<file path="config.mk">
export PLATFORM = ihp-sg13g2
export DESIGN_NAME = imem_loader
export DESIGN_NICKNAME = d
export VERILOG_FILES = /design/src/rtl/imem_loader.sv
export SDC_FILE = /design/constraint.sdc
export NUM_CORES = 1
export LEC_CHECK = 0
export BUFFER_PORTS_ARGS = -buffer_cell sg13g2_buf_1
export CAP_MARGIN = 25
export CORE_AREA = 17 17 167 170
export DETAILED_ROUTE_END_ITERATION = 16
export DIE_AREA = 0 0 184 187
export PLACE_DENSITY = 0.77
export RECOVER_POWER = 50
export SLEW_MARGIN = 15
export SYNTH_ARGS = -nofsm -noshare
export SYNTH_HDL_FRONTEND = slang
export SYNTH_SLANG_ARGS = --single-unit
</file>
<file path="constraint.sdc">
create_clock -name i_clk -period 1.4 [get_ports i_clk]
set_input_delay 0.07 -clock i_clk [delete_from_list [all_inputs] [get_ports i_clk]]
set_output_delay 0.07 -clock i_clk [all_outputs]
set_load 0.01 [all_outputs]
</file>
<file path="src/rtl/imem_loader.sv">
// Instruction-memory program loader: consumes a byte stream (16-bit LE word
// count header, then LE 32-bit words), writes words sequentially, holds the CPU.
module imem_loader #(
  parameter int          DEPTH     = 32,
  parameter logic [31:0] BASE_ADDR = 32'h0,
  parameter int          CNT_W     = 16
) (
  input  logic             i_clk,
  input  logic             i_reset,
  input  logic             i_start,
  input  logic [7:0]       i_in_data,
  input  logic             i_in_valid,
  output logic             o_in_ready,
  output logic             o_mem_we,
  output logic [31:0]      o_mem_addr,
  output logic [31:0]      o_mem_wdata,
  output logic             o_cpu_hold,
  output logic             o_busy,
  output logic             o_done,
  output logic             o_err,
  output logic [CNT_W-1:0] o_words_loaded
);

  typedef enum logic [2:0] {
    S_IDLE, S_HDR0, S_HDR1, S_DATA, S_LAST, S_DONE, S_ERR
  } state_t;

  localparam logic [CNT_W-1:0] DEPTH_C = CNT_W'(DEPTH);

  state_t           r_state;
  logic             r_in_ready, r_mem_we, r_cpu_hold, r_busy, r_done, r_err;
  logic [31:0]      r_mem_addr, r_mem_wdata;
  logic [CNT_W-1:0] r_words_loaded, r_count, r_word_idx;
  logic [1:0]       r_byte_idx;
  logic [23:0]      r_word;

  logic             w_xfer;
  logic [CNT_W-1:0] w_hdr_count;
  logic             w_last_word;
  logic [31:0]      w_word_addr;

  assign w_xfer      = i_in_valid & r_in_ready;
  assign w_hdr_count = CNT_W'({i_in_data, r_count[7:0]});
  assign w_last_word = (r_word_idx == r_count - CNT_W'(1));
  assign w_word_addr = BASE_ADDR + (32'(r_word_idx) << 2);

  always_ff @(posedge i_clk or negedge i_reset) begin
    if (!i_reset) begin
      r_state        <= S_IDLE;
      r_in_ready     <= 1'b0;
      r_mem_we       <= 1'b0;
      r_mem_addr     <= BASE_ADDR;
      r_mem_wdata    <= '0;
      r_cpu_hold     <= 1'b1;
      r_busy         <= 1'b0;
      r_done         <= 1'b0;
      r_err          <= 1'b0;
      r_words_loaded <= '0;
      r_count        <= '0;
      r_word_idx     <= '0;
      r_byte_idx     <= '0;
      r_word         <= '0;
    end else begin
      r_mem_we <= 1'b0;
      case (r_state)
        S_IDLE, S_DONE, S_ERR: begin
          if (i_start) begin
            r_state        <= S_HDR0;
            r_in_ready     <= 1'b1;
            r_busy         <= 1'b1;
            r_cpu_hold     <= 1'b1;
            r_done         <= 1'b0;
            r_err          <= 1'b0;
            r_words_loaded <= '0;
            r_byte_idx     <= '0;
            r_word_idx     <= '0;
          end
        end
        S_HDR0: begin
          if (w_xfer) begin
            r_count <= CNT_W'(i_in_data);
            r_state <= S_HDR1;
          end
        end
        S_HDR1: begin
          if (w_xfer) begin
            r_count <= w_hdr_count;
            if (w_hdr_count == '0) begin
              r_state    <= S_DONE;
              r_in_ready <= 1'b0;
              r_busy     <= 1'b0;
              r_done     <= 1'b1;
              r_cpu_hold <= 1'b0;
            end else if (w_hdr_count > DEPTH_C) begin
              r_state    <= S_ERR;
              r_in_ready <= 1'b0;
              r_busy     <= 1'b0;
              r_err      <= 1'b1;
            end else begin
              r_state <= S_DATA;
            end
          end
        end
        S_DATA: begin
          if (w_xfer) begin
            // Bytes 0..2 shift down so byte 0 ends in the low lane.
            r_word     <= {i_in_data, r_word[23:8]};
            r_byte_idx <= r_byte_idx + 2'd1;
            if (r_byte_idx == 2'd3) begin
              r_mem_we       <= 1'b1;
              r_mem_wdata    <= {i_in_data, r_word};
              r_mem_addr     <= w_word_addr;
              r_words_loaded <= r_words_loaded + CNT_W'(1);
              r_word_idx     <= r_word_idx + CNT_W'(1);
              if (w_last_word) begin
                r_state    <= S_LAST;
                r_in_ready <= 1'b0;
              end
            end
          end
        end
        S_LAST: begin
          r_state    <= S_DONE;
          r_busy     <= 1'b0;
          r_done     <= 1'b1;
          r_cpu_hold <= 1'b0;
        end
        default: r_state <= S_IDLE;
      endcase
    end
  end

  assign o_in_ready     = r_in_ready;
  assign o_mem_we       = r_mem_we;
  assign o_mem_addr     = r_mem_addr;
  assign o_mem_wdata    = r_mem_wdata;
  assign o_cpu_hold     = r_cpu_hold;
  assign o_busy         = r_busy;
  assign o_done         = r_done;
  assign o_err          = r_err;
  assign o_words_loaded = r_words_loaded;

endmodule

</file>
==> results_dict.tcl, run 1 <==
set metrics [dict create \
    num_io_pins 98 \
    cts_tree "built" \
    seq_area_frac_synth_pct 56.9 \
    cts_buffers 49 \
    cts_buffer_depth 3 \
    rows 39 \
    path_clk_slew_ns 0.02 \
    overflow 0 \
    worstSetupEndpointType "flop" \
    nNetsFinal 794 \
    path_common_cell "and3_2" \
    slew_headroom_pct 89.3 \
    viasPerCell 6.03 \
    tap_cells 0 \
    skew_ns 0.0156 \
    drv_cap 0 \
    grt_pass1_wl_um 33300 \
    cp.required_ns 1.64 \
    power_switching_mw 2.27 \
    coreArea_um2 22000 \
    firstDrtPassIters 4 \
    gp_congestion 0.514 \
    hp-class "in -> reg" \
    antennaDiodeCount 0 \
    start_util_pct 51.2 \
    switching_share_pct 18.4 \
    pwr-share-clk_pct 38.2 \
    fmax_mhz 719 \
    finalSetupViolCount 0 \
    dieArea_um2 34400 \
    cts_root_buf "buf_8" \
    critPathMaxStageDelay_ns 0.20 \
    wl_per_cell_um 27.4 \
    syn_area_per_cell_um2 20.0 \
    syn2layout_area_growth_pct 26.1 \
    htree_levels 5 \
    dp_hpwl_um 15700 \
    chipWidth_um 184 \
    path_cells "and3_2 > and3_2 > nand3_1 > buf_1 > nor4_2 > buf_2 > nand2_2 > xor2_1 > nor2_1" \
    final_antenna_net_count 0 \
    power.density_nw_per_um2 869 \
    finalWirelength_um 21400 \
    cp_max_fo 4 \
    final_hold_viol_count 0 \
    finalCriticalPeriod_ns 1.39 \
    crit_type "reg -> reg" \
    slowest_stage "dfrbpq_2" \
    synth_area_um2 11300 \
    drc_errors 0 \
    combPwrFrac_pct 11.0 \
    finalCritPeriodShare_pct 99.3 \
    vias 4723 \
    clock_sinks 131 \
    n_fill_cell 1003 \
    seqPwrFrac_pct 50.8 \
    outcome "complete, but fails checks" \
    vdd_drop_max_v 0.0228 \
    worst_pin_slew_ns 0.268 \
    rsz0062_at_grt "yes" \
    track_usage_pct 8.45 \
    die_h_um 187 \
    p_int_mw 10.1 \
    syn_inst 564 \
    clock_latency_ns 0.37 \
    crit_path_start_kind "flop" \
    tns_ns 0 \
    power.leakage_nw 602 \
    synth.distinct_cells 35 \
    grt_pass1_vias 4920 \
    violations "max-fanout violations" \
    post-route-cell-area_um2 14200 \
    antenna_found_initial 0 \
    ys_ff_latch 131 \
    drt-initial-drc-count 294 \
    grt_max_degree 17 \
    critPathArrivalTime_ns 1.63 \
    drive_above_1_share_pct 14.2 \
    numPortBuffers 81 \
    synth_flop_cell "dfrbpq_1" \
    fanout_violations 1 \
    place_area_um2 12400 \
    ys_warn_count 1 \
    drv_slew 0 \
]
[power groups by stage]
stage	Clock (mW)	Sequential (mW)	Combinational (mW)
floorplan	0	6.35	0.642
global placement	0	6.28	1.29
detailed placement	0	6.31	1.32
CTS	4.76	6.29	1.34
global route	4.95	6.35	1.50
finish	4.71	6.28	1.36
[registers in the layout (all words and copies together) (netlist names)]
signal	flops
r_state	3
o_mem_wdata	32
o_mem_addr	16
o_err	1
r_count	16
o_in_ready	1
o_mem_we	1
o_busy	1
r_word	24
r_byte_idx	2
o_cpu_hold	1
o_words_loaded	16
r_word_idx	16
o_done	1
[final cells by class]
class                      instances  area [um2]  area share [%]
inverter                          26         149            1.05
sequential                       131        6430            45.2
clock buffer                      49        1500            10.6
clock inverter                     3        16.3           0.115
tie                               16         116           0.817
timing repair buffer             206        1730            12.2
multi-input combinational        352        4270            30.0
[per-layer routing]
layer	GRT usage (%)	vias up	wire [um]	part of all wire, %
Metal1	-	2451	-	-
Metal5	0	-	0	0
Metal4	0.212	0	610	2.8
Metal2	20.6	2175	11100	52
Metal3	13.7	97	9760	46
[logic make-up after synthesis]
group | after synthesis | synth area share (%)
compound gates | 62 | 5.44
xor+xnor | 39 | 5.02
buf+inv | 80 | 5.91
flops | 131 | 56.9
mux | 77 | 12.4
other cells | 1 | 0.0644
simple gates | 174 | 14.2
[path summary, 6_finish.rpt]
check,endpoint,startpoint,slack (ns),depth (start not counted)
setup reg to reg,o_words_loaded[14],o_words_loaded[1],0.01,9
setup / recovery,o_words_loaded[14],o_words_loaded[1],0.01,9
max in group asynchronous,o_words_loaded[15],i_reset,0.75,3
min in group asynchronous,o_mem_addr[9],i_reset,0.10,1
hold reg to reg,o_cpu_hold,o_cpu_hold,0.29,2
hold / removal,r_count[5],i_in_data[5],0.04,4
[worst max-delay path: cells and delay by family (launching register included)]
kind	cells	cell delay, ns
buf+inv	2	0.25
xor+xnor	1	0.10
flops	1	0.20
simple gates	6	0.73
[layout by cell type (no fill, tap or decap), types with 4 or more instances in the layout]
cell	n
nand2_2	4
buf_1	179
nor3_2	6
buf_8	43
nor3_1	6
buf_2	15
nand2_1	22
xor2_1	26
nor2b_1	8
a21o_1	5
buf_16	17
and2_1	7
nor2_1	41
o21ai_1	32
mux2_1	77
a22oi_1	12
dfrbpq_1	122
dfrbpq_2	9
nand4_1	10
nand3_1	31
nand3b_1	7
nand2b_1	5
tielo	16
nor4_2	5
a21oi_1	10
inv_1	27
xnor2_1	13
[metrics by stage]
stage               total power [mW]  hold WS, ns  instances  setup slack [ns]  util (%)
finish                          12.4       0.0411        783           0.00998      64.6
floorplan                       7.00        0.167        579            0.0679         -
global route                    12.8       0.0325        783           -0.0639      64.6
detailed placement              7.63        0.287        705           -0.0579      56.3
CTS                             12.4       0.0242        761            0.0177      63.4
global placement                7.57        0.281        705           0.00375      56.3
[synthesized netlist by cell type (2+ instances only)]
cell | instances | area [um2]
dfrbpq_1 | 131 | 6420
mux2_1 | 77 | 1400
nor2_1 | 43 | 312
buf_1 | 33 | 240
o21ai_1 | 32 | 290
nand3_1 | 31 | 281
nand2_1 | 26 | 189
xor2_1 | 26 | 377
inv_1 | 24 | 131
xnor2_1 | 13 | 189
a22oi_1 | 12 | 130
a21oi_1 | 11 | 99.8
buf_2 | 10 | 90.7
nand4_1 | 10 | 109
and2_1 | 9 | 81.6
buf_4 | 8 | 116
nor2b_1 | 8 | 72.6
nor3_1 | 8 | 72.6
nand3b_1 | 7 | 88.9
nand2b_1 | 6 | 54.4
nor4_1 | 6 | 65.3
a21o_1 | 5 | 63.5
and3_1 | 4 | 50.8
nor3_2 | 4 | 65.3
buf_8 | 3 | 70.8
or2_1 | 3 | 27.2
or3_1 | 3 | 38.1
a221oi_1 | 2 | 29.0
and4_1 | 2 | 29.0
nor4_2 | 2 | 43.5
[what timing repair did]
| item | in CTS | in global routing |
|---|---|---|
| hold endpoints to repair | 4 | 0 |
| gates resized for setup | 4 | 31 |
| hold buffers | 1 | 0 |
| setup endpoints to repair | 11 | 82 |
| setup buffers | 3 | 22 |
| pin swaps | 3 | 24 |
No activity file was read; power rests on OpenSTA's default activity.
==> run 2, diff against run 1 <==
--- a/config.mk
+++ b/config.mk
@@ -7,10 +7,10 @@
 export LEC_CHECK = 0
 export BUFFER_PORTS_ARGS = -buffer_cell sg13g2_buf_1
 export CAP_MARGIN = 25
-export CORE_AREA = 17 17 167 170
+export CORE_AREA = 17 17 159 162
 export DETAILED_ROUTE_END_ITERATION = 16
-export DIE_AREA = 0 0 184 187
-export PLACE_DENSITY = 0.77
+export DIE_AREA = 0 0 176 179
+export PLACE_DENSITY = 0.81
 export RECOVER_POWER = 50
 export SLEW_MARGIN = 15
 export SYNTH_ARGS = -nofsm -noshare
==> constraint.sdc (replaced) <==
create_clock -name i_clk -period 1.5 [get_ports i_clk]
set_input_delay 0.075 -clock i_clk [delete_from_list [all_inputs] [get_ports i_clk]]
set_output_delay 0.075 -clock i_clk [all_outputs]
set_load 0.01 [all_outputs]
==> results_dict.tcl, run 2 (synthesized netlist as in run 1, its figures left out) <==
set metrics [dict create \
    nNetsFinal 761 \
    finalCritPeriodShare_pct 95.9 \
    drv_cap 0 \
    tns_ns 0 \
    cts_root_buf "buf_8" \
    path_common_cell "and3_2" \
    num_io_pins 98 \
    cp.required_ns 1.74 \
    drt-initial-drc-count 257 \
    fmax_mhz 695 \
    vias 4697 \
    fanout_violations 1 \
    metal3_length_um 9380 \
    drc_errors 0 \
    worstSetupEndpointType "flop" \
    dp_slack_ns -0.0269 \
    critPathMaxStageDelay_ns 0.21 \
    wl_per_cell_um 28.4 \
    wl_metal4_um 807 \
    reg2reg_slack_ns 0.06 \
    hp-class "in -> reg" \
    dieArea_um2 31500 \
    final_common_cell "buf_1" \
    power.density_nw_per_um2 832 \
    outcome "complete, but fails checks" \
    worstHoldStart "i_in_data[2]" \
    path_cells "and3_2 > and3_2 > nand3_1 > nor3_2 > nand4_1 > xor2_1 > nor2_1" \
    chipWidth_um 176 \
    finalSetupViolCount 0 \
    syn2layout_area_growth_pct 23.0 \
    grt_max_degree 17 \
    vdd_drop_max_v 0.00645 \
    cts_tree "built" \
    firstDrtPassIters 4 \
    critPathCapture "o_words_loaded[12]" \
    place_inst 685 \
    slowest_stage "dfrbpq_1" \
    startpoint "o_words_loaded[2]" \
    gp_congestion 0.524 \
    finalWirelength_um 21300 \
    final_hold_viol_count 0 \
    top_layer_used "Metal4" \
    dp_hpwl_um 15200 \
    skew_ns 0.00909 \
    crit_path_start_kind "flop" \
    overflow 0 \
    clock_latency_ns 0.37 \
    cp_max_fo 5 \
    crit_type "reg -> reg" \
    worst-r2r-cell-count 7 \
    start_util_pct 56.9 \
    mostFrequentLayoutCells "155 x buf_1, 126 x dfrbpq_1, 77 x mux2_1" \
    viasPerCell 6.26 \
    htree_levels 5 \
    final_antenna_net_count 0 \
    drt-metal2-wl_um 11100 \
    numPortBuffers 81 \
    antenna_found_initial 0 \
    largest_reg_flops 32 \
    critPathArrivalTime_ns 1.68 \
    critical-path-top-delay-family "simple AND/OR/NAND/NOR gates" \
    finalCriticalPeriod_ns 1.44 \
    drv_slew 0 \
    rr_startpoint "o_words_loaded[2]" \
    cts_buffer_depth 3 \
    power.leakage_nw 491 \
    r2r_end "o_words_loaded[12]" \
    violations "max-fanout violations" \
    die_h_um 179 \
    tap_cells 0 \
    grt_pass1_wl_um 33600 \
    cp_num_buf_inv 0 \
    whs_ns 0.0103 \
    track_usage_pct 9.31 \
    drive_above_1_share_pct 11.9 \
    fin_ws_ns 0.0612 \
    clock_sinks 131 \
    antennaDiodeCount 0 \
    grt_pass1_vias 4830 \
    rows 37 \
    post-route-cell-area_um2 13900 \
    path_depth 7 \
    coreArea_um2 19800 \
    instances_no_fill 750 \
    place_area_um2 12100 \
    path_clk_slew_ns 0.03 \
    cts_buffers 49 \
    worst_pin_slew_ns 0.241 \
    slew_headroom_pct 90.4 \
]
[run 2: cell count changes in the layout (fill, tap and decap cells not counted), sizes merged]
cell,change
buf,-35
dlygate4sd3,+2
[run 2: through the flow]
| stage | utilization, % | total power [mW] |
|---|---|---|
| after CTS | 69.4 | 11.6 |
| after global routing | 70.0 | 11.9 |
| after detailed placement | 61.2 | 7.09 |
| final | 70.0 | 11.5 |
| after global placement | 61.2 | 7.03 |
| after floorplan | - | 6.53 |
[run 2: timing repair]
action / CTS / global route
pin swaps: 2 / 12
endpoints found under the hold margin: 7 / 0
hold buffers: 3 / 0
setup endpoints to repair: 14 / 57
setup buffers: 3 / 7
resized for setup: 2 / 19
[run 2: cell type report]
cell class                      count  area (um2)
Clock inverter                      3        16.3
Sequential cell                   131        6430
Timing Repair Buffer              173        1410
Clock buffer                       49        1500
Multi-Input combinational cell    352        4240
Inverter                           26         149
Tie cell                           16         116
Fill cell                         817        5940
[run 2: power by group]
| group | switching [mW] | internal, mW | total, mW |
|---|---|---|---|
| Clock | 1.30 | 3.16 | 4.46 |
| Combinational | 0.587 | 0.622 | 1.21 |
| Sequential | 0.267 | 5.59 | 5.86 |
| Total | 2.16 | 9.37 | 11.5 |
[run 2: how the worst min path moves through the flow]
stage          depth (start not counted)          to  slack, ns
4_1_cts                                3  r_count[2]      0.006
3_5_place_dp                           2  o_cpu_hold       0.28
5_1_grt                                2  r_word[18]       0.02
3_3_place_gp                           2  o_cpu_hold       0.28
6_report                               3  r_count[2]       0.01
2_1_floorplan                          0      o_busy       0.17
[run 2: layer usage]
layer,track usage (%),up-vias
Metal5,0,-
Metal4,0.233,0
Metal3,14.3,158
Metal2,24.0,2150
Metal1,-,2389
[run 2: tightest hold or removal path: stages]
cell     delay (ns)
buf_1          0.14
nand3_1        0.07
o21ai_1        0.05
==> run 3, diff against run 2 <==
--- a/config.mk
+++ b/config.mk
@@ -10,6 +10,7 @@
 export CORE_AREA = 17 17 159 162
 export DETAILED_ROUTE_END_ITERATION = 16
 export DIE_AREA = 0 0 176 179
+export GPL_TIMING_DRIVEN = 0
 export PLACE_DENSITY = 0.81
 export RECOVER_POWER = 50
 export SLEW_MARGIN = 15
==> results_dict.tcl, run 3 (synthesized netlist as in run 1, its figures left out) <==
set metrics [dict create \
    finalSetupViolCount 6 \
    mostFrequentLayoutCells "167 x buf_1, 129 x dfrbpq_1, 77 x mux2_1" \
    chipWidth_um 176 \
    htree_levels 5 \
    syn2layout_area_growth_pct 30.1 \
    violations "max-fanout violations, negative setup slack" \
    wl_per_cell_um 30.0 \
    multi_input_area_um2 4260 \
    coreArea_um2 19800 \
    cts_root_buf "buf_8" \
    drv_slew 0 \
    numPortBuffers 80 \
    path_clk_slew_ns 0.02 \
    tap_cells 0 \
    rr_startpoint "r_count[2]" \
    hp-class "in -> async" \
    cts_buffer_depth 3 \
    drc_errors 0 \
    power.density_nw_per_um2 793 \
    firstDrtPassIters 4 \
    outcome "complete, but fails checks" \
    rows 37 \
    viasPerCell 6.21 \
    fin_ws_ns -0.0343 \
    startpoint "r_count[2]" \
    largest_reg_flops 32 \
    vias 4996 \
    tns_ns -0.0876 \
    fanout_violations 1 \
    cp_max_fo 5 \
    cts_buffers 49 \
    fmax_mhz 652 \
    cts_tree "built" \
    antennaDiodeCount 0 \
    n_fill_cell 777 \
    worstSetupEndpointType "flop" \
    dieArea_um2 31500 \
    grt_pass1_wl_um 36400 \
    crit_type "reg -> reg" \
    grt_pass1_vias 5021 \
    final_hold_viol_count 0 \
    vdd_drop_max_v 0.00770 \
    grt_max_degree 17 \
    register_area_um2 6420 \
    start_util_pct 56.9 \
    finalCritPeriodShare_pct 102 \
    num_io_pins 98 \
    rsz0062_at_grt "yes" \
    drive_above_1_share_pct 16.3 \
    finalWirelength_um 24100 \
    die_h_um 179 \
    worst_pin_slew_ns 0.267 \
    gp_congestion 0.513 \
    drt-initial-drc-count 307 \
    clock_latency_ns 0.37 \
    critPathArrivalTime_ns 1.76 \
    final_common_cell "buf_1" \
    drv_cap 0 \
    overflow 0 \
    dp_hpwl_um 16200 \
    finalCriticalPeriod_ns 1.53 \
    crit_path_start_kind "flop" \
    clock_sinks 131 \
    skew_ns 0.00754 \
    track_usage_pct 10.2 \
    cp.required_ns 1.73 \
    nNetsFinal 815 \
    antenna_found_initial 0 \
    final_antenna_net_count 0 \
    dp_slack_ns -0.758 \
    power.leakage_nw 458 \
    slew_headroom_pct 89.3 \
]
run 3: cell types whose count changed in the layout (fill, tap and decap cells not counted), sizes merged:
| cell | previous run | this run |
|---|---|---|
| dlygate4sd3 | 3 | 8 |
| buf | 219 | 268 |
run 3: timing repair:
action,CTS,global route
pin swaps,10,26
hold buffers,7,1
setup buffers,23,23
hold endpoints to repair,11,1
gates resized for setup,54,28
endpoints found under the setup margin,109,96
run 3: area by class of cell:
class | instances | area share (%)
Multi-Input combinational cell | 352 | 29.1
Sequential cell | 131 | 43.8
Clock inverter | 3 | 0.111
Clock buffer | 49 | 10.3
Buffer | 52 | 3.76
Timing Repair Buffer | 175 | 11.2
Inverter | 26 | 1.01
Tie cell | 16 | 0.792
run 3: metrics by stage:
stage | hold slack, ns | area [um2] | util, % | instances | power (mW)
6_report | 0.0628 | 14700 | 74.0 | 804 | 11.6
3_3_place_gp | 0.276 | 12000 | 60.4 | 659 | 7.05
4_1_cts | 0.00192 | 14300 | 72.4 | 784 | 11.6
5_1_grt | 0.0913 | 14700 | 74.0 | 804 | 12.0
3_5_place_dp | 0.280 | 12300 | 62.0 | 702 | 7.10
2_1_floorplan | 0.172 | 11400 | - | 579 | 6.53
run 3: worst paths after layout:
kind	end	slack [ns]	depth (start not counted)
worst min register to register	o_cpu_hold	0.29	2
min in group i_clk	r_state[2]	0.09	4
max in group asynchronous	o_mem_wdata[24]	0.54	6
worst max register to register	r_state[1]	-0.03	7
worst min-delay path	r_state[1]	0.06	2
worst max-delay path	r_state[1]	-0.03	7
run 3: power breakdown:
part	switching (mW)	internal, mW
Combinational	0.632	0.676
Clock	1.30	3.16
Sequential	0.276	5.59
Total	2.21	9.43
run 3: layer usage:
layer / up-vias / global-route usage, % / wire length [um]
Metal1: 2494 / - / -
Metal2: 2267 / 27.1 / 12500
Metal3: 233 / 14.9 / 10100
Metal4: 2 / 0.569 / 1570
Metal5: - / 0 / 2
run 3: worst max-delay path: stages, from the launching register on:
cell and delay (ns):
dfrbpq_1 0.22, nor3_2 0.16, nand2_1 0.21, o21ai_1 0.15, and4_1 0.19, o21ai_1 0.13
o21ai_1 0.20, nand3_1 0.14
